The PDK used here is ASAP7 with modified .lib files: the timing, capacitance and power values were changed, while the .lef, .gds and wire RC files are unchanged. All results below are for the modified .lib, and differ from what the original PDK gives.

==> src/rtl/lcd12864_bus_reader.sv <==
// lcd12864_bus_reader: ST7920 8-bit parallel bus read master (status/data reads); LCD_RD_BF_POLL_EN enables busy-flag polling
module lcd12864_bus_reader #(
  parameter int SETUP_CYC = 4,
  parameter int EN_CYC    = 16,
  parameter int HOLD_CYC  = 4,
  parameter int POLL_MAX  = 255
) (
  input  logic       clk,
  input  logic       rst,
  input  logic       rd_req,
  input  logic       rd_rs,
  output logic       rd_ready,
  output logic       rd_valid,
  output logic [7:0] rd_data,
  output logic       rd_timeout,
  output logic       bus_busy,
  output logic       lcd_rs,
  output logic       lcd_rw,
  output logic       lcd_en,
  input  logic [7:0] lcd_dat_i
);
  localparam int M1 = SETUP_CYC > EN_CYC ? SETUP_CYC : EN_CYC;
  localparam int MX = M1 > HOLD_CYC ? M1 : HOLD_CYC;
  localparam int CW = $clog2(MX + 1);

  if (SETUP_CYC < 1 || EN_CYC < 2 || HOLD_CYC < 1 || POLL_MAX < 1) begin : g_chk
    $error("lcd12864_bus_reader: timing parameter out of range");
  end

  typedef enum logic [2:0] {IDLE, SETUP, EN_HI, HOLD, DONE} state_t;
  state_t        state_q;
  logic [CW-1:0] cnt_q;
  logic [7:0]    din_q, byte_q, data_q, cap;
  logic          ready_q, valid_q, busy_q, rs_q, rw_q, en_q;
  logic          acc, last, first, again;

  assign acc   = rd_req & ready_q;
  assign last  = cnt_q == '0;
  assign first = state_q == HOLD && cnt_q == CW'(HOLD_CYC - 1);
  // the byte seen during the last EN-high cycle, also valid when HOLD is a single cycle
  assign cap   = first ? din_q : byte_q;

`ifdef LCD_RD_BF_POLL_EN
  localparam int PW = $clog2(POLL_MAX + 1);
  logic [PW-1:0] att_q;
  logic          to_q, bf;
  assign bf         = ~rs_q & cap[7];
  assign again      = bf & (att_q != PW'(POLL_MAX));
  assign rd_timeout = to_q;
  always_ff @(posedge clk)
    if (rst) begin
      att_q <= '0;
      to_q  <= 1'b0;
    end else if (acc) begin
      att_q <= PW'(1);
    end else if (state_q == HOLD && last) begin
      att_q <= att_q + PW'(again);
      to_q  <= bf & ~again;
    end
`else
  assign again      = 1'b0;
  assign rd_timeout = 1'b0;
`endif

  always_ff @(posedge clk) begin
    din_q <= lcd_dat_i;
    if (rst) begin
      state_q <= IDLE;
      cnt_q   <= '0;
      byte_q  <= '0;
      data_q  <= '0;
      ready_q <= 1'b1;
      valid_q <= 1'b0;
      busy_q  <= 1'b0;
      rs_q    <= 1'b0;
      rw_q    <= 1'b0;
      en_q    <= 1'b0;
    end else begin
      valid_q <= 1'b0;
      if (first) byte_q <= din_q;
      case (state_q)
        IDLE, DONE:
          if (acc) begin
            state_q <= SETUP;
            cnt_q   <= CW'(SETUP_CYC - 1);
            ready_q <= 1'b0;
            busy_q  <= 1'b1;
            rs_q    <= rd_rs;
            rw_q    <= 1'b1;
          end else state_q <= IDLE;
        SETUP:
          if (last) begin
            state_q <= EN_HI;
            cnt_q   <= CW'(EN_CYC - 1);
            en_q    <= 1'b1;
          end else cnt_q <= cnt_q - 1'b1;
        EN_HI:
          if (last) begin
            state_q <= HOLD;
            cnt_q   <= CW'(HOLD_CYC - 1);
            en_q    <= 1'b0;
          end else cnt_q <= cnt_q - 1'b1;
        HOLD:
          if (!last) cnt_q <= cnt_q - 1'b1;
          else if (again) begin
            state_q <= SETUP;
            cnt_q   <= CW'(SETUP_CYC - 1);
          end else begin
            state_q <= DONE;
            valid_q <= 1'b1;
            data_q  <= cap;
            ready_q <= 1'b1;
            busy_q  <= 1'b0;
            rs_q    <= 1'b0;
            rw_q    <= 1'b0;
          end
        default: state_q <= IDLE;
      endcase
    end
  end

  assign rd_ready = ready_q;
  assign rd_valid = valid_q;
  assign rd_data  = data_q;
  assign bus_busy = busy_q;
  assign lcd_rs   = rs_q;
  assign lcd_rw   = rw_q;
  assign lcd_en   = en_q;
endmodule

==> config.mk <==
export PLATFORM = asap7
export DESIGN_NAME = lcd12864_bus_reader
export DESIGN_NICKNAME = d
export VERILOG_FILES = /design/src/rtl/lcd12864_bus_reader.sv
export SDC_FILE = /design/constraint.sdc
export NUM_CORES = 1
export LEC_CHECK = 0
export ABC_AREA = 1
export BUFFER_PORTS_ARGS = -buffer_cell BUFx2_ASAP7_75t_R
export CAP_MARGIN = 0
export CORE_MARGIN = 1
export CORE_UTILIZATION = 45
export CORNER = TC
export CTS_CLUSTER_DIAMETER = 10
export CTS_CLUSTER_SIZE = 40
export DETAILED_ROUTE_END_ITERATION = 7
export PLACE_DENSITY = 0.67
export SYNTH_ARGS = -nofsm -noshare
export SYNTH_HDL_FRONTEND = slang
export SYNTH_SLANG_ARGS = --single-unit
export TC_NLDM_LIB_FILES = /design/modified/asap7sc7p5t_AO_RVT_TT_nldm_211120.lib /design/modified/asap7sc7p5t_INVBUF_RVT_TT_nldm_220122.lib /design/modified/asap7sc7p5t_OA_RVT_TT_nldm_211120.lib /design/modified/asap7sc7p5t_SIMPLE_RVT_TT_nldm_211120.lib /design/modified/asap7sc7p5t_SEQ_RVT_TT_nldm_220123.lib
==> constraint.sdc <==
# times in ps, capacitances in fF
create_clock -name clk -period 380 [get_ports clk]
set_clock_uncertainty 20 [all_clocks]
set_input_delay 95 -clock clk [delete_from_list [all_inputs] [get_ports clk]]
set_output_delay 95 -clock clk [all_outputs]
set_load 5 [all_outputs]
==> asap7_excerpts/config.mk <==
# Excerpt of asap7/config.mk
# A value set with ?= is a default, which the design's own settings replace.
export DONT_USE_CELLS          = *x1p*_ASAP7* *xp*_ASAP7*
export DONT_USE_CELLS          += SDF* ICG*
export PLACE_DENSITY ?= 0.60
export MIN_ROUTING_LAYER       ?= M2
export MIN_CLK_ROUTING_LAYER   ?= M4
export MAX_ROUTING_LAYER       ?= M7
==> asap7_excerpts/tech.lef <==
# Excerpt of asap7/lef/asap7_tech_1x_201209.lef
LAYER M1
  TYPE ROUTING ;
  DIRECTION VERTICAL ;
  PITCH 0.036 ;
  WIDTH 0.018 ;
END M1
LAYER M2
  TYPE ROUTING ;
  DIRECTION HORIZONTAL ;
  WIDTH 0.018 ;
  PITCH 0.045 0.036 ;
END M2
LAYER M3
  TYPE ROUTING ;
  DIRECTION VERTICAL ;
  PITCH 0.036 ;
  WIDTH 0.018 ;
END M3
LAYER M4
  TYPE ROUTING ;
  DIRECTION HORIZONTAL ;
  PITCH 0.048 ;
  WIDTH 0.024 ;
END M4
LAYER M5
  TYPE ROUTING ;
  DIRECTION VERTICAL ;
  PITCH 0.048 ;
  WIDTH 0.024 ;
END M5
LAYER M6
  TYPE ROUTING ;
  DIRECTION HORIZONTAL ;
  PITCH 0.064 ;
  WIDTH 0.032 ;
END M6
LAYER M7
  TYPE ROUTING ;
  DIRECTION VERTICAL ;
  PITCH 0.064 ;
  WIDTH 0.032 ;
  TYPE ROUTING ;
  DIRECTION VERTICAL ;
END M7
# Excerpt of asap7/lef/asap7sc7p5t_28_R_1x_220121a.lef
SITE asap7sc7p5t
  CLASS CORE ;
  SIZE 0.054 BY 0.270 ;
END asap7sc7p5t
==> asap7_excerpts/setRC.tcl <==
# Excerpt of asap7/setRC.tcl
# kohm/um and fF/um, for estimates until the routed wires are extracted.
set_layer_rc -layer M2 -resistance 4.62311E-02 -capacitance 1.84542E-01
set_layer_rc -layer M3 -resistance 3.63251E-02 -capacitance 1.53955E-01
set_layer_rc -layer M4 -resistance 2.03083E-02 -capacitance 1.89434E-01
set_layer_rc -layer M5 -resistance 1.93005E-02 -capacitance 1.71593E-01
set_layer_rc -layer M6 -resistance 1.18619E-02 -capacitance 1.76146E-01
set_layer_rc -layer M7 -resistance 1.25311E-02 -capacitance 1.47030E-01
set_wire_rc -signal -resistance 3.23151E-02 -capacitance 1.73323E-01
set_wire_rc -clock -resistance 5.13971E-02 -capacitance 1.44549E-01
==> asap7_excerpts/modified/cells.lib <==
/* Modified .lib (not the original ASAP7 values) */
/* Excerpt of the modified library that the flow read. Cells: for some kinds of gate, the type with
   the most instances after synthesis of the first run. Some cells of the worst setup path after
   synthesis of the first run are included. Some of that path's arcs have their delay table, with
   only the index points near the path's slews and loads. The other tables are samples, cut to their
   first index points. Units and nominal conditions, the same in each file, are given once.
   Everything else is left out. */
/* /design/modified/asap7sc7p5t_AO_RVT_TT_nldm_211120.lib (modified) */
library (asap7sc7p5t_AO_RVT_TT_nldm_211120) {
  delay_model : table_lookup;
  capacitive_load_unit (1,ff);
  leakage_power_unit : "1pW";
  time_unit : "1ps";
  voltage_unit : "1V";
  nom_voltage : 0.7;
  lu_table_template (delay_template_7x7_x1) {
    variable_1 : input_net_transition;
    variable_2 : total_output_net_capacitance;
  }
  cell (AOI21x1_ASAP7_75t_R) {
    area : 0.11664;
    leakage_power () {
      value : 62.2099;
    }
    pin (Y) {
      direction : output;
      function : "(!A1 * !B) + (!A2 * !B)";
      timing () {
        related_pin : "A1";
        timing_sense : negative_unate;
        timing_type : combinational;
        cell_rise (delay_template_7x7_x1) {
          index_1 ("5, 10");
          index_2 ("0.36, 0.72");
          values ( \
            "12.5827, 14.9358", \
            "14.5033, 16.8341" \
          );
        }
      }
    }
    pin (A1) {
      direction : input;
      capacitance : 0.890016;
      rise_capacitance : 0.879064;
      fall_capacitance : 0.890016;
    }
    pin (A2) {
      direction : input;
      capacitance : 0.770631;
      rise_capacitance : 0.770631;
      fall_capacitance : 0.769972;
    }
    pin (B) {
      direction : input;
      capacitance : 0.907496;
      rise_capacitance : 0.907496;
      fall_capacitance : 0.90592;
    }
  }
}
/* /design/modified/asap7sc7p5t_INVBUF_RVT_TT_nldm_220122.lib (modified) */
library (asap7sc7p5t_INVBUF_RVT_TT_nldm_211120) {
  lu_table_template (delay_template_7x7_x1) {
    variable_1 : input_net_transition;
    variable_2 : total_output_net_capacitance;
  }
  cell (BUFx12f_ASAP7_75t_R) {
    area : 0.26244;
    pin (Y) {
      direction : output;
      function : "A";
      timing () {
        related_pin : "A";
        timing_sense : positive_unate;
        timing_type : combinational;
        cell_rise (delay_template_7x7_x1) {
          index_1 ("10, 20, 40");
          index_2 ("5.76, 11.52, 23.04");
          values ( \
            "17.809, 20.5244, 25.2509", \
            "21.2037, 23.906, 28.6359", \
            "26.3151, 29.0875, 33.9131" \
          );
        }
      }
    }
    pin (A) {
      direction : input;
      capacitance : 1.94459;
      rise_capacitance : 1.94459;
      fall_capacitance : 1.94337;
    }
  }
  cell (BUFx2_ASAP7_75t_R) {
    area : 0.0729;
    leakage_power () {
      value : 81.8556;
    }
    pin (Y) {
      direction : output;
      function : "A";
    }
    pin (A) {
      direction : input;
      capacitance : 0.443452;
      rise_capacitance : 0.443452;
      fall_capacitance : 0.443411;
    }
  }
  cell (INVx1_ASAP7_75t_R) {
    area : 0.04374;
    leakage_power () {
      value : 27.1142;
    }
    pin (Y) {
      direction : output;
      function : "!A";
      timing () {
        related_pin : "A";
        timing_sense : negative_unate;
        timing_type : combinational;
        cell_rise (delay_template_7x7_x1) {
          index_1 ("5, 10, 20");
          index_2 ("0.72, 1.44");
          values ( \
            "7.94322, 11.3174", \
            "10.0043, 13.3583", \
            "13.3322, 17.5589" \
          );
        }
      }
    }
    pin (A) {
      direction : input;
      capacitance : 0.626127;
      rise_capacitance : 0.626127;
      fall_capacitance : 0.625843;
    }
  }
}
/* /design/modified/asap7sc7p5t_OA_RVT_TT_nldm_211120.lib (modified) */
library (asap7sc7p5t_OA_RVT_TT_nldm_211120) {
  lu_table_template (delay_template_7x7_x1) {
    variable_1 : input_net_transition;
    variable_2 : total_output_net_capacitance;
  }
  cell (OAI21x1_ASAP7_75t_R) {
    area : 0.11664;
    leakage_power () {
      value : 77.0468;
    }
    pin (Y) {
      direction : output;
      function : "(!A1 * !A2) + (!B)";
      timing () {
        related_pin : "A1";
        timing_sense : negative_unate;
        timing_type : combinational;
        cell_rise (delay_template_7x7_x1) {
          index_1 ("5, 10");
          index_2 ("0.72, 1.44");
          values ( \
            "14.3609, 18.3221", \
            "16.4696, 20.4705" \
          );
        }
      }
    }
    pin (A1) {
      direction : input;
      capacitance : 1.12352;
      rise_capacitance : 1.12352;
      fall_capacitance : 1.10802;
    }
    pin (A2) {
      direction : input;
      capacitance : 0.962022;
      rise_capacitance : 0.962022;
      fall_capacitance : 0.961946;
    }
    pin (B) {
      direction : input;
      capacitance : 1.2632;
      rise_capacitance : 1.26104;
      fall_capacitance : 1.2632;
    }
  }
}
/* /design/modified/asap7sc7p5t_SIMPLE_RVT_TT_nldm_211120.lib (modified) */
library (asap7sc7p5t_SIMPLE_RVT_TT_nldm_211120) {
  lu_table_template (delay_template_7x7_x1) {
    variable_1 : input_net_transition;
    variable_2 : total_output_net_capacitance;
  }
  power_lut_template (power_template_7x7_x1) {
    variable_1 : input_transition_time;
    variable_2 : total_output_net_capacitance;
  }
  cell (AND3x1_ASAP7_75t_R) {
    area : 0.08748;
    leakage_power () {
      value : 81.6156;
    }
    pin (Y) {
      direction : output;
      function : "(A * B * C)";
    }
    pin (A) {
      direction : input;
      capacitance : 0.583857;
      rise_capacitance : 0.583211;
      fall_capacitance : 0.583857;
    }
    pin (B) {
      direction : input;
      capacitance : 0.547485;
      rise_capacitance : 0.547485;
      fall_capacitance : 0.53569;
    }
    pin (C) {
      direction : input;
      capacitance : 0.546767;
      rise_capacitance : 0.546767;
      fall_capacitance : 0.533884;
    }
  }
  cell (AND3x2_ASAP7_75t_R) {
    area : 0.10206;
    pin (Y) {
      direction : output;
      function : "(A * B * C)";
      timing () {
        related_pin : "A";
        timing_sense : positive_unate;
        timing_type : combinational;
        cell_rise (delay_template_7x7_x1) {
          index_1 ("20, 40");
          index_2 ("1.44, 2.88, 5.76");
          values ( \
            "25.7888, 29.283, 35.1035", \
            "30.5167, 34.017, 39.8474" \
          );
        }
      }
    }
    pin (A) {
      direction : input;
      capacitance : 0.584553;
      rise_capacitance : 0.583274;
      fall_capacitance : 0.584553;
    }
    pin (B) {
      direction : input;
      capacitance : 0.545297;
      rise_capacitance : 0.545297;
      fall_capacitance : 0.533975;
    }
    pin (C) {
      direction : input;
      capacitance : 0.578273;
      rise_capacitance : 0.578273;
      fall_capacitance : 0.566147;
    }
  }
  cell (NAND2x1_ASAP7_75t_R) {
    area : 0.08748;
    leakage_power () {
      value : 65.6896;
    }
    pin (Y) {
      direction : output;
      function : "(!A) + (!B)";
      timing () {
        related_pin : "B";
        timing_sense : negative_unate;
        timing_type : combinational;
        cell_rise (delay_template_7x7_x1) {
          index_1 ("10, 20");
          index_2 ("0.72, 1.44");
          values ( \
            "8.73932, 11.325", \
            "11.4452, 14.4307" \
          );
        }
      }
      internal_power () {
        related_pin : "B";
        rise_power (power_template_7x7_x1) {
          index_1 ("5, 10, 20");
          index_2 ("0.72, 1.44, 2.88");
          values ( \
            "0.211346, 0.219753, 0.226562", \
            "0.203031, 0.209618, 0.217237", \
            "0.194806, 0.199818, 0.20741" \
          );
        }
      }
    }
    pin (A) {
      direction : input;
      capacitance : 0.841656;
      rise_capacitance : 0.841656;
      fall_capacitance : 0.810875;
    }
    pin (B) {
      direction : input;
      capacitance : 0.841781;
      rise_capacitance : 0.840517;
      fall_capacitance : 0.841781;
    }
  }
  cell (NAND2x2_ASAP7_75t_R) {
    area : 0.1458;
    pin (Y) {
      direction : output;
      function : "(!A) + (!B)";
      timing () {
        related_pin : "B";
        timing_sense : negative_unate;
        timing_type : combinational;
        cell_rise (delay_template_7x7_x1) {
          index_1 ("10, 20, 40");
          index_2 ("5.76, 11.52, 23.04");
          values ( \
            "16.5313, 26.5049, 46.1898", \
            "19.6092, 29.5394, 49.3462", \
            "25.8706, 36.1301, 55.7577" \
          );
        }
        cell_fall (delay_template_7x7_x1) {
          index_1 ("10, 20, 40");
          index_2 ("1.44, 2.88");
          values ( \
            "7.12093, 9.00351", \
            "8.91536, 11.4162", \
            "11.2159, 14.677" \
          );
        }
      }
    }
    pin (A) {
      direction : input;
      capacitance : 1.63374;
      rise_capacitance : 1.63374;
      fall_capacitance : 1.57041;
    }
    pin (B) {
      direction : input;
      capacitance : 1.73359;
      rise_capacitance : 1.73242;
      fall_capacitance : 1.73359;
    }
  }
  cell (NOR2x1_ASAP7_75t_R) {
    area : 0.08748;
    leakage_power () {
      value : 54.9821;
    }
    pin (Y) {
      direction : output;
      function : "(!A * !B)";
      internal_power () {
        related_pin : "B";
        rise_power (power_template_7x7_x1) {
          index_1 ("5, 10");
          index_2 ("0.72, 1.44");
          values ( \
            "0.250889, 0.255806", \
            "0.242935, 0.250501" \
          );
        }
      }
    }
    pin (A) {
      direction : input;
      capacitance : 0.991346;
      rise_capacitance : 0.954106;
      fall_capacitance : 0.991346;
    }
    pin (B) {
      direction : input;
      capacitance : 1.00701;
      rise_capacitance : 1.00701;
      fall_capacitance : 1.00456;
    }
  }
  cell (NOR2x2_ASAP7_75t_R) {
    area : 0.1458;
    pin (Y) {
      direction : output;
      function : "(!A * !B)";
      timing () {
        related_pin : "B";
        timing_sense : negative_unate;
        timing_type : combinational;
        cell_fall (delay_template_7x7_x1) {
          index_1 ("10, 20, 40");
          index_2 ("2.88, 5.76");
          values ( \
            "9.41998, 13.3653", \
            "12.1055, 16.2134", \
            "15.9906, 21.3377" \
          );
        }
      }
    }
    pin (A) {
      direction : input;
      capacitance : 1.91148;
      rise_capacitance : 1.84401;
      fall_capacitance : 1.91148;
    }
    pin (B) {
      direction : input;
      capacitance : 2.03032;
      rise_capacitance : 2.03032;
      fall_capacitance : 2.02308;
    }
  }
  cell (OR3x1_ASAP7_75t_R) {
    area : 0.08748;
    leakage_power () {
      value : 59.2719;
    }
    pin (Y) {
      direction : output;
      function : "(A) + (B) + (C)";
      timing () {
        related_pin : "A";
        timing_sense : positive_unate;
        timing_type : combinational;
        cell_rise (delay_template_7x7_x1) {
          index_1 ("5, 10, 20");
          index_2 ("0.72, 1.44");
          values ( \
            "17.03, 20.9472", \
            "19.1749, 23.0847", \
            "22.8549, 26.7741" \
          );
        }
      }
    }
    pin (A) {
      direction : input;
      capacitance : 0.526443;
      rise_capacitance : 0.526443;
      fall_capacitance : 0.524577;
    }
    pin (B) {
      direction : input;
      capacitance : 0.492225;
      rise_capacitance : 0.482151;
      fall_capacitance : 0.492225;
    }
    pin (C) {
      direction : input;
      capacitance : 0.49248;
      rise_capacitance : 0.481466;
      fall_capacitance : 0.49248;
    }
  }
  cell (TIELOx1_ASAP7_75t_R) {
    area : 0.04374;
    leakage_power () {
      value : 1.17547;
    }
    pin (L) {
      direction : output;
      function : "0";
    }
  }
  cell (XOR2x2_ASAP7_75t_R) {
    area : 0.16038;
    leakage_power () {
      value : 145.97;
    }
    pin (Y) {
      direction : output;
      function : "(A * !B) + (!A * B)";
      timing () {
        related_pin : "A";
        timing_sense : positive_unate;
        timing_type : combinational;
        when : "!B";
        cell_rise (delay_template_7x7_x1) {
          index_1 ("5, 10");
          index_2 ("1.44, 2.88");
          values ( \
            "25.757, 30.1253", \
            "27.1058, 31.4711" \
          );
        }
      }
    }
    pin (A) {
      direction : input;
      capacitance : 0.90242;
      rise_capacitance : 0.822364;
      fall_capacitance : 0.90242;
    }
    pin (B) {
      direction : input;
      capacitance : 0.95259;
      rise_capacitance : 0.95259;
      fall_capacitance : 0.94505;
    }
  }
}
/* /design/modified/asap7sc7p5t_SEQ_RVT_TT_nldm_220123.lib (modified) */
library (asap7sc7p5t_SEQ_RVT_TT_nldm_220123) {
  lu_table_template (delay_template_7x7) {
    variable_1 : input_net_transition;
    variable_2 : total_output_net_capacitance;
  }
  power_lut_template (passive_power_template_7x1) {
    variable_1 : input_transition_time;
  }
  cell (DFFHQNx1_ASAP7_75t_R) {
    area : 0.2916;
    leakage_power () {
      value : 156.221;
    }
    pin (QN) {
      direction : output;
      function : "IQN";
      timing () {
        related_pin : "CLK";
        timing_sense : non_unate;
        timing_type : rising_edge;
        cell_fall (delay_template_7x7) {
          index_1 ("5, 10");
          index_2 ("1.44, 2.88, 5.76");
          values ( \
            "75.4374, 87.8279, 106.343", \
            "78.0261, 90.4178, 108.934" \
          );
        }
      }
    }
    pin (CLK) {
      direction : input;
      capacitance : 0.52221;
      rise_capacitance : 0.521914;
      fall_capacitance : 0.52221;
      internal_power () {
        when : "(!D * !QN)";
        fall_power (passive_power_template_7x1) {
          index_1 ("5, 10");
          values ( \
            "0.533668, 0.530477" \
          );
        }
      }
    }
    pin (D) {
      direction : input;
      capacitance : 0.614704;
      rise_capacitance : 0.614704;
      fall_capacitance : 0.611277;
    }
    ff (IQN,IQNN) {
      clocked_on : "CLK";
      next_state : "!D";
    }
  }
}
(results with the modified .lib)
Word level (Yosys, flattened, before mapping)
Cells that the tools add are included.

Logic and storage cells: 57. Output and inout bits: 15. Flip-flop bits (word level): 37. Input port bits: 12.

Reductions and logical operators: 13. Multiplexer cells: 21. $add $sub $neg: 1. Equality and inequality tests: 10. Bitwise operators: 2.

Operators by type and width (number): 5-bit 2-to-1 mux (4); 5-bit case mux with 4 select lines (1); 3-bit case mux with 4 select lines (1); 3-bit AND reduction (4); 2-bit inequality test, second input constant (5); 3-bit 2-to-1 mux (3); 8-bit 2-to-1 mux (1); 1-bit case mux with 2 select lines (4); 1-bit 2-to-1 mux (7); 3-bit by 2-bit equality test with 1-bit output, second input constant (2); 5-bit by 2-bit equality test with 1-bit output, second input constant (1); 5-bit logical NOT (1); 5-bit by 1-bit subtractor with 5-bit output, second input constant (1); 2-bit nonzero test (2); 4-bit nonzero test (1); 2-bit OR reduction (2); 3-bit by 1-bit equality test with 1-bit output, second input constant (1); 3-bit equality test, second input constant (1); 3-bit logical NOT (1); 2-bit AND reduction (1); 1-bit bitwise AND (1); 1-bit logical AND (1); 1-bit NOT (1).

Depth between registers and ports, before layout
Gate-level depths: netlist of the first run.

Depth in word-level cells: 4. Depth in mapped cells: 9. Depth with buffers taken out: 8.

Least setup slack after synthesis of the first run
No wires, ideal clock.

Path kind: register to register. Start point: reg cnt_q[3]. End point: reg cnt_q[1]. Clock period less this slack: 286.2 ps. Path buffers: 1. Required time: 331.9 ps. Stages on the path, launching flop included: 8. Setup slack: 93.8 ps. Arrival time: 238.1 ps. Library setup time: 28.1 ps. Cell sequence: DFFHQNx1 > NAND3x2 > NOR2x2 > NAND2x2 > BUFx12f > NAND2x2 > NAND2x1 > AND3x2.

Cells in the longest elaborated chain, start to end: 3. Elaborated cells between the ends (all ways): 6. Those cells by class: eq/ne (1); mux (3); reduce/logical (2).

Ends and longest elaborated chain: start, declared (RTL line 32) `logic [CW-1:0] cnt_q;`; start signal, assigned (RTL line 85) `cnt_q <= CW'(SETUP_CYC - 1);`; start signal, assigned (RTL line 94) `cnt_q <= CW'(EN_CYC - 1);`; start signal, assigned (RTL line 96) `end else cnt_q <= cnt_q - 1'b1;`; 5-bit logical NOT (*) (RTL line 38) `assign last = cnt_q == '0;`; 5-bit 2-to-1 mux, or another cell as far along (RTL line 98) `if (last) begin`; 5-bit case mux with 4 select lines / 3-bit AND reduction (equally long branches).

Mark *: on every way between the ends. The rest lies on a longest branch, timed or not. A chain may end at the register's enable or synchronous reset.

Final worst setup path of the first run
Start point: reg cnt_q[2]. End point: reg data_q[6] (netlist: rd_data[6]).

Cells in the longest elaborated chain, start to end: 3. Elaborated cells between the ends (all ways): 5. Those cells by class: eq/ne (1); mux (1); reduce/logical (3).

Ends and longest elaborated chain: 5-bit by 2-bit equality test with 1-bit output (RTL line 39) `assign first = state_q == HOLD && cnt_q == CW'(HOLD_CYC - 1);`; 1-bit logical AND (RTL line 39); 8-bit 2-to-1 mux; end signal, assigned (RTL line 111) `data_q <= cap;`; end, declared (RTL line 33) `logic [7:0] din_q, byte_q, data_q, cap;`.

Parallel ways exist; a longest one is shown, timed or not.

Use of the excerpt's cells after synthesis of the first run
Cells by type: DFFHQNx1 (number 37, area of all instances 10.789 µm²); NAND2x1 (number 34, area of all instances 2.974 µm²); NOR2x1 (number 32, area of all instances 2.799 µm²); INVx1 (number 31, area of all instances 1.356 µm²); AOI21x1 (number 8, area of all instances 0.933 µm²); AND3x1 (number 8, area of all instances 0.700 µm²); BUFx2 (number 5, area of all instances 0.364 µm²); OAI21x1 (number 4, area of all instances 0.467 µm²); NAND2x2 (number 3, area of all instances 0.437 µm²); OR3x1 (number 3, area of all instances 0.262 µm²); BUFx12f (number 1, area of all instances 0.262 µm²); XOR2x2 (number 1, area of all instances 0.160 µm²); NOR2x2 (number 1, area of all instances 0.146 µm²); AND3x2 (number 1, area of all instances 0.102 µm²); TIELOx1 (number 1, area of all instances 0.044 µm²); types not in the excerpt (10) (number 27, area of all instances 3.076 µm²); total (number 197, area of all instances 24.873 µm²).

Slew, load and delay along the worst setup path after synthesis of the first run
No wires, ideal clock.

Path kind: register to register. Clock arrival at the launching flip-flop: 0.0 ps.

Arc by arc: DFFHQNx1 (pins CLK to QN, edges rise to fall, input transition 0.0 ps, load capacitance 4.60 fF, arc delay 96.3 ps, arrival at the output 96.3 ps); NAND3x2 (pins C to Y, edges fall to rise, input transition 68.3 ps, load capacitance 2.99 fF, arc delay 33.3 ps, arrival at the output 129.6 ps); NOR2x2 (pins B to Y, edges rise to fall, input transition 33.6 ps, load capacitance 5.62 fF, arc delay 19.5 ps, arrival at the output 149.0 ps); NAND2x2 (pins B to Y, edges fall to rise, input transition 23.1 ps, load capacitance 6.40 fF, arc delay 21.7 ps, arrival at the output 170.7 ps); BUFx12f (pins A to Y, edges rise to rise, input transition 32.3 ps, load capacitance 9.22 fF, arc delay 26.0 ps, arrival at the output 196.7 ps); NAND2x2 (pins B to Y, edges rise to fall, input transition 13.4 ps, load capacitance 1.68 fF, arc delay 8.1 ps, arrival at the output 204.8 ps); NAND2x1 (pins B to Y, edges fall to rise, input transition 12.9 ps, load capacitance 0.58 fF, arc delay 9.0 ps, arrival at the output 213.8 ps); AND3x2 (pins A to Y, edges rise to rise, input transition 21.9 ps, load capacitance 0.61 fF, arc delay 24.2 ps, arrival at the output 238.1 ps).

Arrival time: 238.1 ps. Required time: 331.9 ps. Setup slack: 93.8 ps.

(results with the modified .lib)
==> flow_summary.ini, run 1 <==
[run_status]
outcome = completed

[synthesis]
yosysWarningCount = 1
ys_top_cells_by_area = DFFHQNx1, NAND2x1, NOR2x1
avgSynthCellArea_um2 = 0.126
synth-compound-area-share = 0.0944
ys_seq_area_frac = 0.434
synth.net_count = 209
synthSimpleGateAreaFrac = 0.367
syn_area_um2 = 24.9
synthXorXnorAreaFrac = 0.00645
ys_types = 25
synth_top_area_frac = 0.434
synth_cells = 197
synth_seq_cells = 37
synth_fa_ha_area_frac = 0
synth_comb_area_leader = simple AND/OR/NAND/NOR gates
yosys.area.top_type = DFFHQNx1

[power]
p_total_uw = 373
internal_power_uw = 219
comb_power_share = 0.436
power_density_mw_per_mm2 = 13300
switchingPower_uw = 154
p_sw_frac = 0.413
power_leakage_uw = 0.0153
clock_power_share = 0.172
ir_drop_mv = 2.20
pwr-share-seq = 0.392

[routing]
dr.pass1.iters = 2
post-route-drc-count = 0
routedWlPerCell_um = 1.21
routed_wl_um = 336
drtIter0Drc = 21
routed-via-count = 1450
drt.antenna.violating_nets = 0
routed_via_density = 5.23

[worst_setup_path]
critPathSlowestCell = DFFHQNx1
worstSetupPathType = flip-flop to flip-flop
max_stage_delay_ps = 125
reg2reg_depth = 6
setup.worst_path.start_class = flip-flop
reg2reg_to = rd_data[6]
r2r-start = cnt_q[2]
required_ps = 401
startpoint = cnt_q[2]
crit_chain = NAND3x2 > NOR2x2 > NAND2x2 > INVx3 > AND2x2 > NOR2x1
crit_arrival_ps = 337
end_kind = flip-flop
reg2reg_slack_ps = 64
worstPathMaxFanout = 17

[floorplan]
die_h_um = 9.43
ioPinCount = 27
core.rowCount = 27
dieArea_um2 = 89.0
initial_core_util = 0.461
fp.coreArea_um2 = 53.9
fp.dieW_um = 9.43

[clock_network]
cts_tree = done
postCtsSetupRepairBufs = 0
h-tree-depth = 2
clk_latency_ps = 55
post_cts_resized = 0
cts_made_buffers = 5
clkTransAtPathRegs_ps = 39
max-clock-path-buffers = 2
ctsRootBufferMaster = BUFx2
cts.sinks = 37
cts_hold_buffers = 0

[grt]
grt_pass1_vias = 1452
grt-ovfl-total = 0
grt_max_degree = 20
track_usage = 0.0523
grt_first_pass_wirelength_um = 585

[timing]
worst_slack_ps = 63.8
period_needed_ps = 316
setup_violations = 0
fmax_mhz = 3160
slew_headroom = 0.674
rsz0062_at_grt = false
finalHoldViolCount = 0
timing.final.crit_share = 0.832
worstMarginPinSlew_ps = 104
fin_setup_tns_ps = 0
finalMaxSlewViolations = 0

[layout]
mostFrequentLayoutCell = DFFHQNx1
final_core_util = 0.520
area_growth_pct = 12.7
fin_area_um2 = 28.0
fillers = 316
diodes = 0
nets = 234
final_cell_mix = DFFHQNx1, NAND2x1, NOR2x1, INVx1, BUFx2
drive_gt1_frac = 0.229
seq_area_um2 = 10.8
multi_input_area_um2 = 11.6

[placement]
preCtsSetupSlack_ps = 66.9
dpl-instance-area_um2 = 27.4
gp_congestion = 0.521
port-buffer-count = 25
dp_hpwl_um = 260

[hold_path]
hold_depth = 1
hold_path_class = primary input to flip-flop
worst_hold_path.endpoint = din_q[2]
hold_path.startpoint = lcd_dat_i[2]

[flow_run]
cap_violations = 0
[stage by stage]
stage	hold slack [ps]	std cells
finish	5.50	277
CTS	3.56	277
floorplan	56.5	197
global route	0.169	277
global placement	58.6	269
detailed placement	58.3	269
[routing by layer]
layer  track usage  up-vias  routed length, um
M7               0        -                  0
M6               0        0                  0
M5          0.0251        0                 19
M4          0.0245       23                 22
M3          0.0999       61                163
M2           0.107      729                130
M1               -      637                  -
[cell families (layout without fill, tap and decap cells)]
group	count (synthesis)	count (layout)
xor gates and xnor gates	1	1
other	1	1
AOI/OAI and AO/OA	22	22
buffers and inverters	41	67
and+or+nand+nor	95	95
DFF	37	37
[state kept, by name (all words and copies together), names as in the netlist]
name	cells
cnt_q	5
lcd_rw	1
rd_valid	1
din_q	8
lcd_rs	1
byte_q	8
rd_ready	1
lcd_en	1
rd_data	8
state_q	3
[Yosys cell counts (all sizes together)]
cell type  count
AND2           7
AND3           9
AO21           8
AOI21          8
AOI22          1
BUF            8
DFFHQN        37
INV           33
NAND2         37
NAND3          5
NOR2          33
NOR3           1
OA21           1
OAI21          4
OR3            3
TIELO          1
XOR2           1
[worst max-delay path, delay by kind of cell (launching register included)]
kind	cells	cell delay, ps
and+or+nand+nor	5	123
buffers and inverters	1	28
DFF	1	125
[cell type report]
class | instances | share of cell area
timing repair buffer | 26 | 0.0681
multi-input combinational | 118 | 0.415
tap | 54 | 0.0562
sequential | 37 | 0.385
tie | 1 | 0.00156
clock inverter | 2 | 0.00520
inverter | 33 | 0.0530
clock buffer | 6 | 0.0161
[power by group through the flow]
stage                     Clock, uW  Sequential, uW  Combinational, uW
after CTS                      65.7             146                163
after global placement            0             151                163
after global routing           68.0             147                171
final                          64.0             146                163
after detailed placement          0             151                163
after floorplan                   0             146                155
[how the worst max path moves through the flow]
stage | cells after the start | to
after floorplan | 7 | cnt_q[1]
final | 6 | rd_data[6]
after global routing | 6 | rd_data[5]
after global placement | 6 | rd_data[6]
after detailed placement | 6 | rd_data[4]
after CTS | 2 | rd_ready
No activity file was read; power rests on OpenSTA's default activity.
==> run 2, diff against run 1 <==
ABC_AREA = 0   (was 1)
clock period = 306 ps   (was 380 ps; I/O delays follow)
(results with the modified .lib)
==> flow_summary.ini, run 2 <==
[run_status]
outcome = completed

[clock_network]
max-clock-path-buffers = 2
cts_made_buffers = 5
clk_latency_ps = 56
cts_tree = done
ctsRootBufferMaster = BUFx2
clkTransAtPathRegs_ps = 40
h-tree-depth = 2
cts.sinks = 37

[layout]
mostFrequentLayoutCell = DFFHQNx1
final_cell_mix = DFFHQNx1, BUFx2, INVx1, BUFx3, NOR2x1
fillers = 243
diodes = 0
drive_gt1_frac = 0.401
area_growth_pct = 23.2
nets = 209

[routing]
dr.pass1.iters = 3
post-route-drc-count = 0
routedWlPerCell_um = 1.47
routed-via-count = 1422
routed_wl_um = 364
routed_via_density = 5.76
drt.antenna.violating_nets = 0
drtIter0Drc = 32

[worst_setup_path]
reg2reg_slack_ps = 8
worstSetupPathType = flip-flop to flip-flop
end_kind = flip-flop
setup.worst_path.start_class = flip-flop
reg2reg_to = cnt_q[2]
required_ps = 320
reg2reg_depth = 5
worstPathMaxFanout = 7
crit_arrival_ps = 312
r2r-start = cnt_q[0]

[power]
comb_power_share = 0.438
switchingPower_uw = 161
pwr-share-seq = 0.370
ir_drop_mv = 3.38
p_sw_frac = 0.348
internal_power_uw = 302
power_leakage_uw = 0.0149
clock_power_share = 0.192
power_density_mw_per_mm2 = 17400
p_total_uw = 463

[placement]
port-buffer-count = 25
gp_congestion = 0.490
dp_hpwl_um = 266
preCtsSetupSlack_ps = 10.0

[hold_path]
hold_path_class = primary input to flip-flop
worst_hold_path.endpoint = din_q[5]
hold_depth = 2
hold_path.startpoint = lcd_dat_i[5]

[synthesis]
synth_top_area_frac = 0.500
ys_seq_area_frac = 0.500
synth_comb_area_leader = simple AND/OR/NAND/NOR gates
yosys.cell_count.top_type = DFFHQNx1
synth_seq_cells = 37
synthTopCellsByCount = DFFHQNx1, INVx1, NOR2x1
syn_area_um2 = 21.6
ys_top_cells_by_area = DFFHQNx1, OAI22x1, NOR2x1
avgSynthCellArea_um2 = 0.143
synth_fa_ha_area_frac = 0
synth_cells = 151
yosysWarningCount = 1
synthFlopType = DFFHQNx1
synth-compound-area-share = 0.178
async_flop_share = 0
synthSimpleGateAreaFrac = 0.223
ys_types = 31
synthXorXnorAreaFrac = 0.00743
yosys.area.top_type = DFFHQNx1
synth.net_count = 163

[timing]
setup_violations = 0
finalHoldViolCount = 0
worstMarginPinSlew_ps = 58.8
finalMaxSlewViolations = 0
timing.final.crit_share = 0.975
worst_slack_ps = 7.51
fmax_mhz = 3350
worst_hold_slack_ps = 2.60
period_needed_ps = 298
slew_headroom = 0.816

[floorplan]
fp.dieW_um = 8.93
die_h_um = 8.93
fp.coreArea_um2 = 46.3
ioPinCount = 27
dieArea_um2 = 79.7
core.rowCount = 25
initial_core_util = 0.466

[flow_run]
cap_violations = 0

[grt]
grt_first_pass_wirelength_um = 593
track_usage = 0.0595
grt_pass1_vias = 1396
grt_max_degree = 14
grt-ovfl-total = 0
[run 2: changes by cell type after synthesis, sizes merged, moves of 2 or more]
cell / delta
OA21: +6
NOR2: -20
AND5: +2
OAI22: +9
AND3: -6
AND2: -3
OAI21: -3
AOI21: -7
AND4: +13
NAND3: -2
INV: -9
OA211: +4
NAND2: -33
[run 2: worst max path at each step]
stage               startpoint         end  cells past startpoint
detailed placement  state_q[1]    cnt_q[3]                      5
CTS                   rd_ready    rd_ready                      2
floorplan             cnt_q[3]  state_q[0]                      4
global placement    state_q[1]    cnt_q[2]                      4
global route          rd_ready    rd_ready                      2
finish                cnt_q[0]    cnt_q[2]                      5
[run 2: cell families (layout without fill, tap and decap cells)]
group / count (synthesis) / count (layout)
and+or+nand+nor: 46 / 46
DFF: 37 / 37
AOI/OAI and AO/OA: 33 / 33
buffers and inverters: 33 / 79
other: 1 / 1
xor gates and xnor gates: 1 / 1
[run 2: repair_timing]
action / 4_1_cts / 5_1_grt
hold buffers: 8 / 0
setup buffers: 1 / 5
hold endpoints to repair: 8 / 0
resized for setup: 0 / 2
pin swaps: 0 / 1
setup endpoints to repair: 1 / 10
[run 2: per-layer routing]
metal  global-route usage  part of all wire  vias up  wire length [um]
M1                      -                 -      599                 -
M2                  0.120              0.39      751               142
M3                  0.118              0.49       49               179
M4                 0.0294             0.069       23                25
M5                 0.0231             0.044        0                16
M6                      0                 0        0                 0
M7                      0                 0        -                 0
[run 2: final cells by class]
type	instances	area, um^2	share of cell area
tap	50	1.46	0.0548
sequential	37	10.8	0.405
tie	1	0.0437	0.00164
multi-input combinational	80	8.82	0.332
inverter	24	1.09	0.0411
clock inverter	1	0.0875	0.00329
timing repair buffer	48	3.75	0.141
clock buffer	6	0.569	0.0214
[run 2: worst max-delay path: stages (launching register included)]
cell and delay (ps):
DFFHQNx1 89, BUFx3 25, AND5x2 38, NAND3x1 21, OA211x2 61, OAI22x1 23
[run 2: power groups by stage]
stage / clock network (uW) / logic [uW] / registers [uW]
6_report: 89.0 / 203 / 171
5_1_grt: 93.7 / 211 / 172
4_1_cts: 89.8 / 185 / 174
3_5_place_dp: 0 / 179 / 182
3_3_place_gp: 0 / 177 / 181
2_1_floorplan: 0 / 148 / 180
[run 2: metrics by stage]
stage	cell area, um^2	instances	setup TNS (ps)	utilization
3_5_place_dp	24.8	226	0	0.536
3_3_place_gp	24.8	226	0	0.536
2_1_floorplan	21.6	151	0	-
4_1_cts	26.1	242	0	0.565
5_1_grt	26.6	247	-0.749	0.575
6_report	26.6	247	0	0.575
==> run 3, diff against run 2 <==
REMOVE_ABC_BUFFERS = 1   (was default)
(results with the modified .lib)
==> flow_summary.ini, run 3 (synthesis gave the netlist of run 2 again) <==
[floorplan]
ioPinCount = 27
die_h_um = 8.93
fp.coreArea_um2 = 46.3
core.rowCount = 25
initial_core_util = 0.466
dieArea_um2 = 79.7
fp.dieW_um = 8.93

[placement]
gp_congestion = 0.489
dp_hpwl_um = 263
port-buffer-count = 25
dp.cells = 225

[timing]
finalMaxSlewViolations = 0
finalHoldViolCount = 0
slew_headroom = 0.785
period_needed_ps = 297
rsz0062_at_grt = false
timing.final.crit_share = 0.972
fin_setup_tns_ps = 0
worstMarginPinSlew_ps = 68.8
setup_violations = 0
fmax_mhz = 3360
worst_hold_slack_ps = 5.02

[power]
clock_power_share = 0.268
power_density_mw_per_mm2 = 18500
pwr-share-seq = 0.348
p_sw_frac = 0.318
switchingPower_uw = 158
power_leakage_uw = 0.0153
ir_drop_mv = 4.56
comb_power_share = 0.384
internal_power_uw = 339

[layout]
fillers = 248
drive_gt1_frac = 0.400
final_cell_mix = DFFHQNx1, BUFx2, INVx1, NOR2x1, BUFx3
final_core_util = 0.581
area_growth_pct = 24.6
final_cells = 245
diodes = 0
nets = 206

[worst_setup_path]
required_ps = 319
r2r-start = state_q[0]
critPathSlowestCell = DFFHQNx1
worstSetupPathType = flip-flop to flip-flop
max_stage_delay_ps = 108
worstPathMaxFanout = 10
reg2reg_slack_ps = 9
crit_chain = NOR2x1 > BUFx6f > NAND3x1 > AO21x1 > OAI22x1
setup.worst_path.start_class = flip-flop
end_kind = flip-flop
crit_arrival_ps = 310
reg2reg_depth = 5
reg2reg_to = rd_data[7]

[run_status]
outcome = completed

[routing]
routed-via-count = 1391
drtIter0Drc = 40
routed_via_density = 5.68
drt.antenna.violating_nets = 0
routedWlPerCell_um = 1.44
post-route-drc-count = 0
dr.pass1.iters = 3
routed_wl_um = 352

[hold_path]
hold_path.startpoint = lcd_dat_i[2]
worst_hold_path.endpoint = din_q[2]
hold_path_class = primary input to flip-flop
hold_depth = 2

[grt]
track_usage = 0.0589
grt-ovfl-total = 0
grt_pass1_vias = 1375
grt_max_degree = 14
grt_first_pass_wirelength_um = 583

[clock_network]
clk_latency_ps = 55
ctsRootBufferMaster = BUFx2
cts.sinks = 37
cts_tree = done
max-clock-path-buffers = 2
h-tree-depth = 2
clkTransAtPathRegs_ps = 37
cts_made_buffers = 5

[flow_run]
cap_violations = 0
-- run 3: changes by cell type in the layout (fill, tap and decap cells not counted) --
cell    before  now
BUFx2       36   37
AO21x2       0    1
BUFx24       0    1
BUFx6f       0    2
INVx4        1    0
AO21x1       9    8
BUFx3       17   12
-- run 3: layer usage --
layer | vias up | track usage | wire length [um]
M1 | 594 | - | -
M3 | 59 | 0.108 | 162
M5 | 0 | 0.0291 | 17
M4 | 21 | 0.0252 | 27
M2 | 717 | 0.127 | 146
M6 | 0 | 0 | 0
M7 | - | 0 | 0
-- run 3: through the flow --
stage	worst slack, ps	area (um^2)	power [uW]
2_1_floorplan	-12.2	20.7	311
3_3_place_gp	16.1	24.8	355
3_5_place_dp	17.1	24.8	357
4_1_cts	3.08	26.5	488
5_1_grt	0.0818	26.9	511
6_report	8.70	26.9	497
-- run 3: worst max-delay path by stage --
stage	from	end	slack, ps	depth (start not counted)
floorplan	state_q[1]	cnt_q[0]	-12	4
global placement	state_q[1]	cnt_q[2]	16	4
detailed placement	cnt_q[2]	cnt_q[2]	17	4
CTS	rd_ready	rd_ready	3	2
global route	rd_data[2]	rd_data[2]	0.08	2
finish	state_q[0]	rd_data[7]	9	5
-- run 3: repair_timing --
| action | in CTS | in global routing |
|---|---|---|
| hold buffers | 8 | 0 |
| gates resized for setup | 0 | 4 |
| endpoints found under the setup margin | 0 | 12 |
| setup buffers | 0 | 4 |
| endpoints found under the hold margin | 8 | 0 |
-- run 3: critical path: cells and delay by family (launching register included) --
family | cells | cell delay (ps)
compound gates | 2 | 77
simple gates | 2 | 43
flops | 1 | 108
buf+inv | 1 | 26
-- run 3: final cells by class --
type,count,area [um^2],area share
sequential,37,10.8,0.401
multi-input combinational,80,8.84,0.328
timing repair buffer,45,3.59,0.133
tap,50,1.46,0.0542
clock buffer,8,1.09,0.0407
inverter,24,1.09,0.0407
tie,1,0.0437,0.00163
-- run 3: power by group through the flow --
stage	Clock, uW	Sequential (uW)	Combinational [uW]
final	133	173	191
after floorplan	0	186	125
after CTS	134	174	180
after global routing	138	174	199
after detailed placement	0	180	177
after global placement	0	180	175
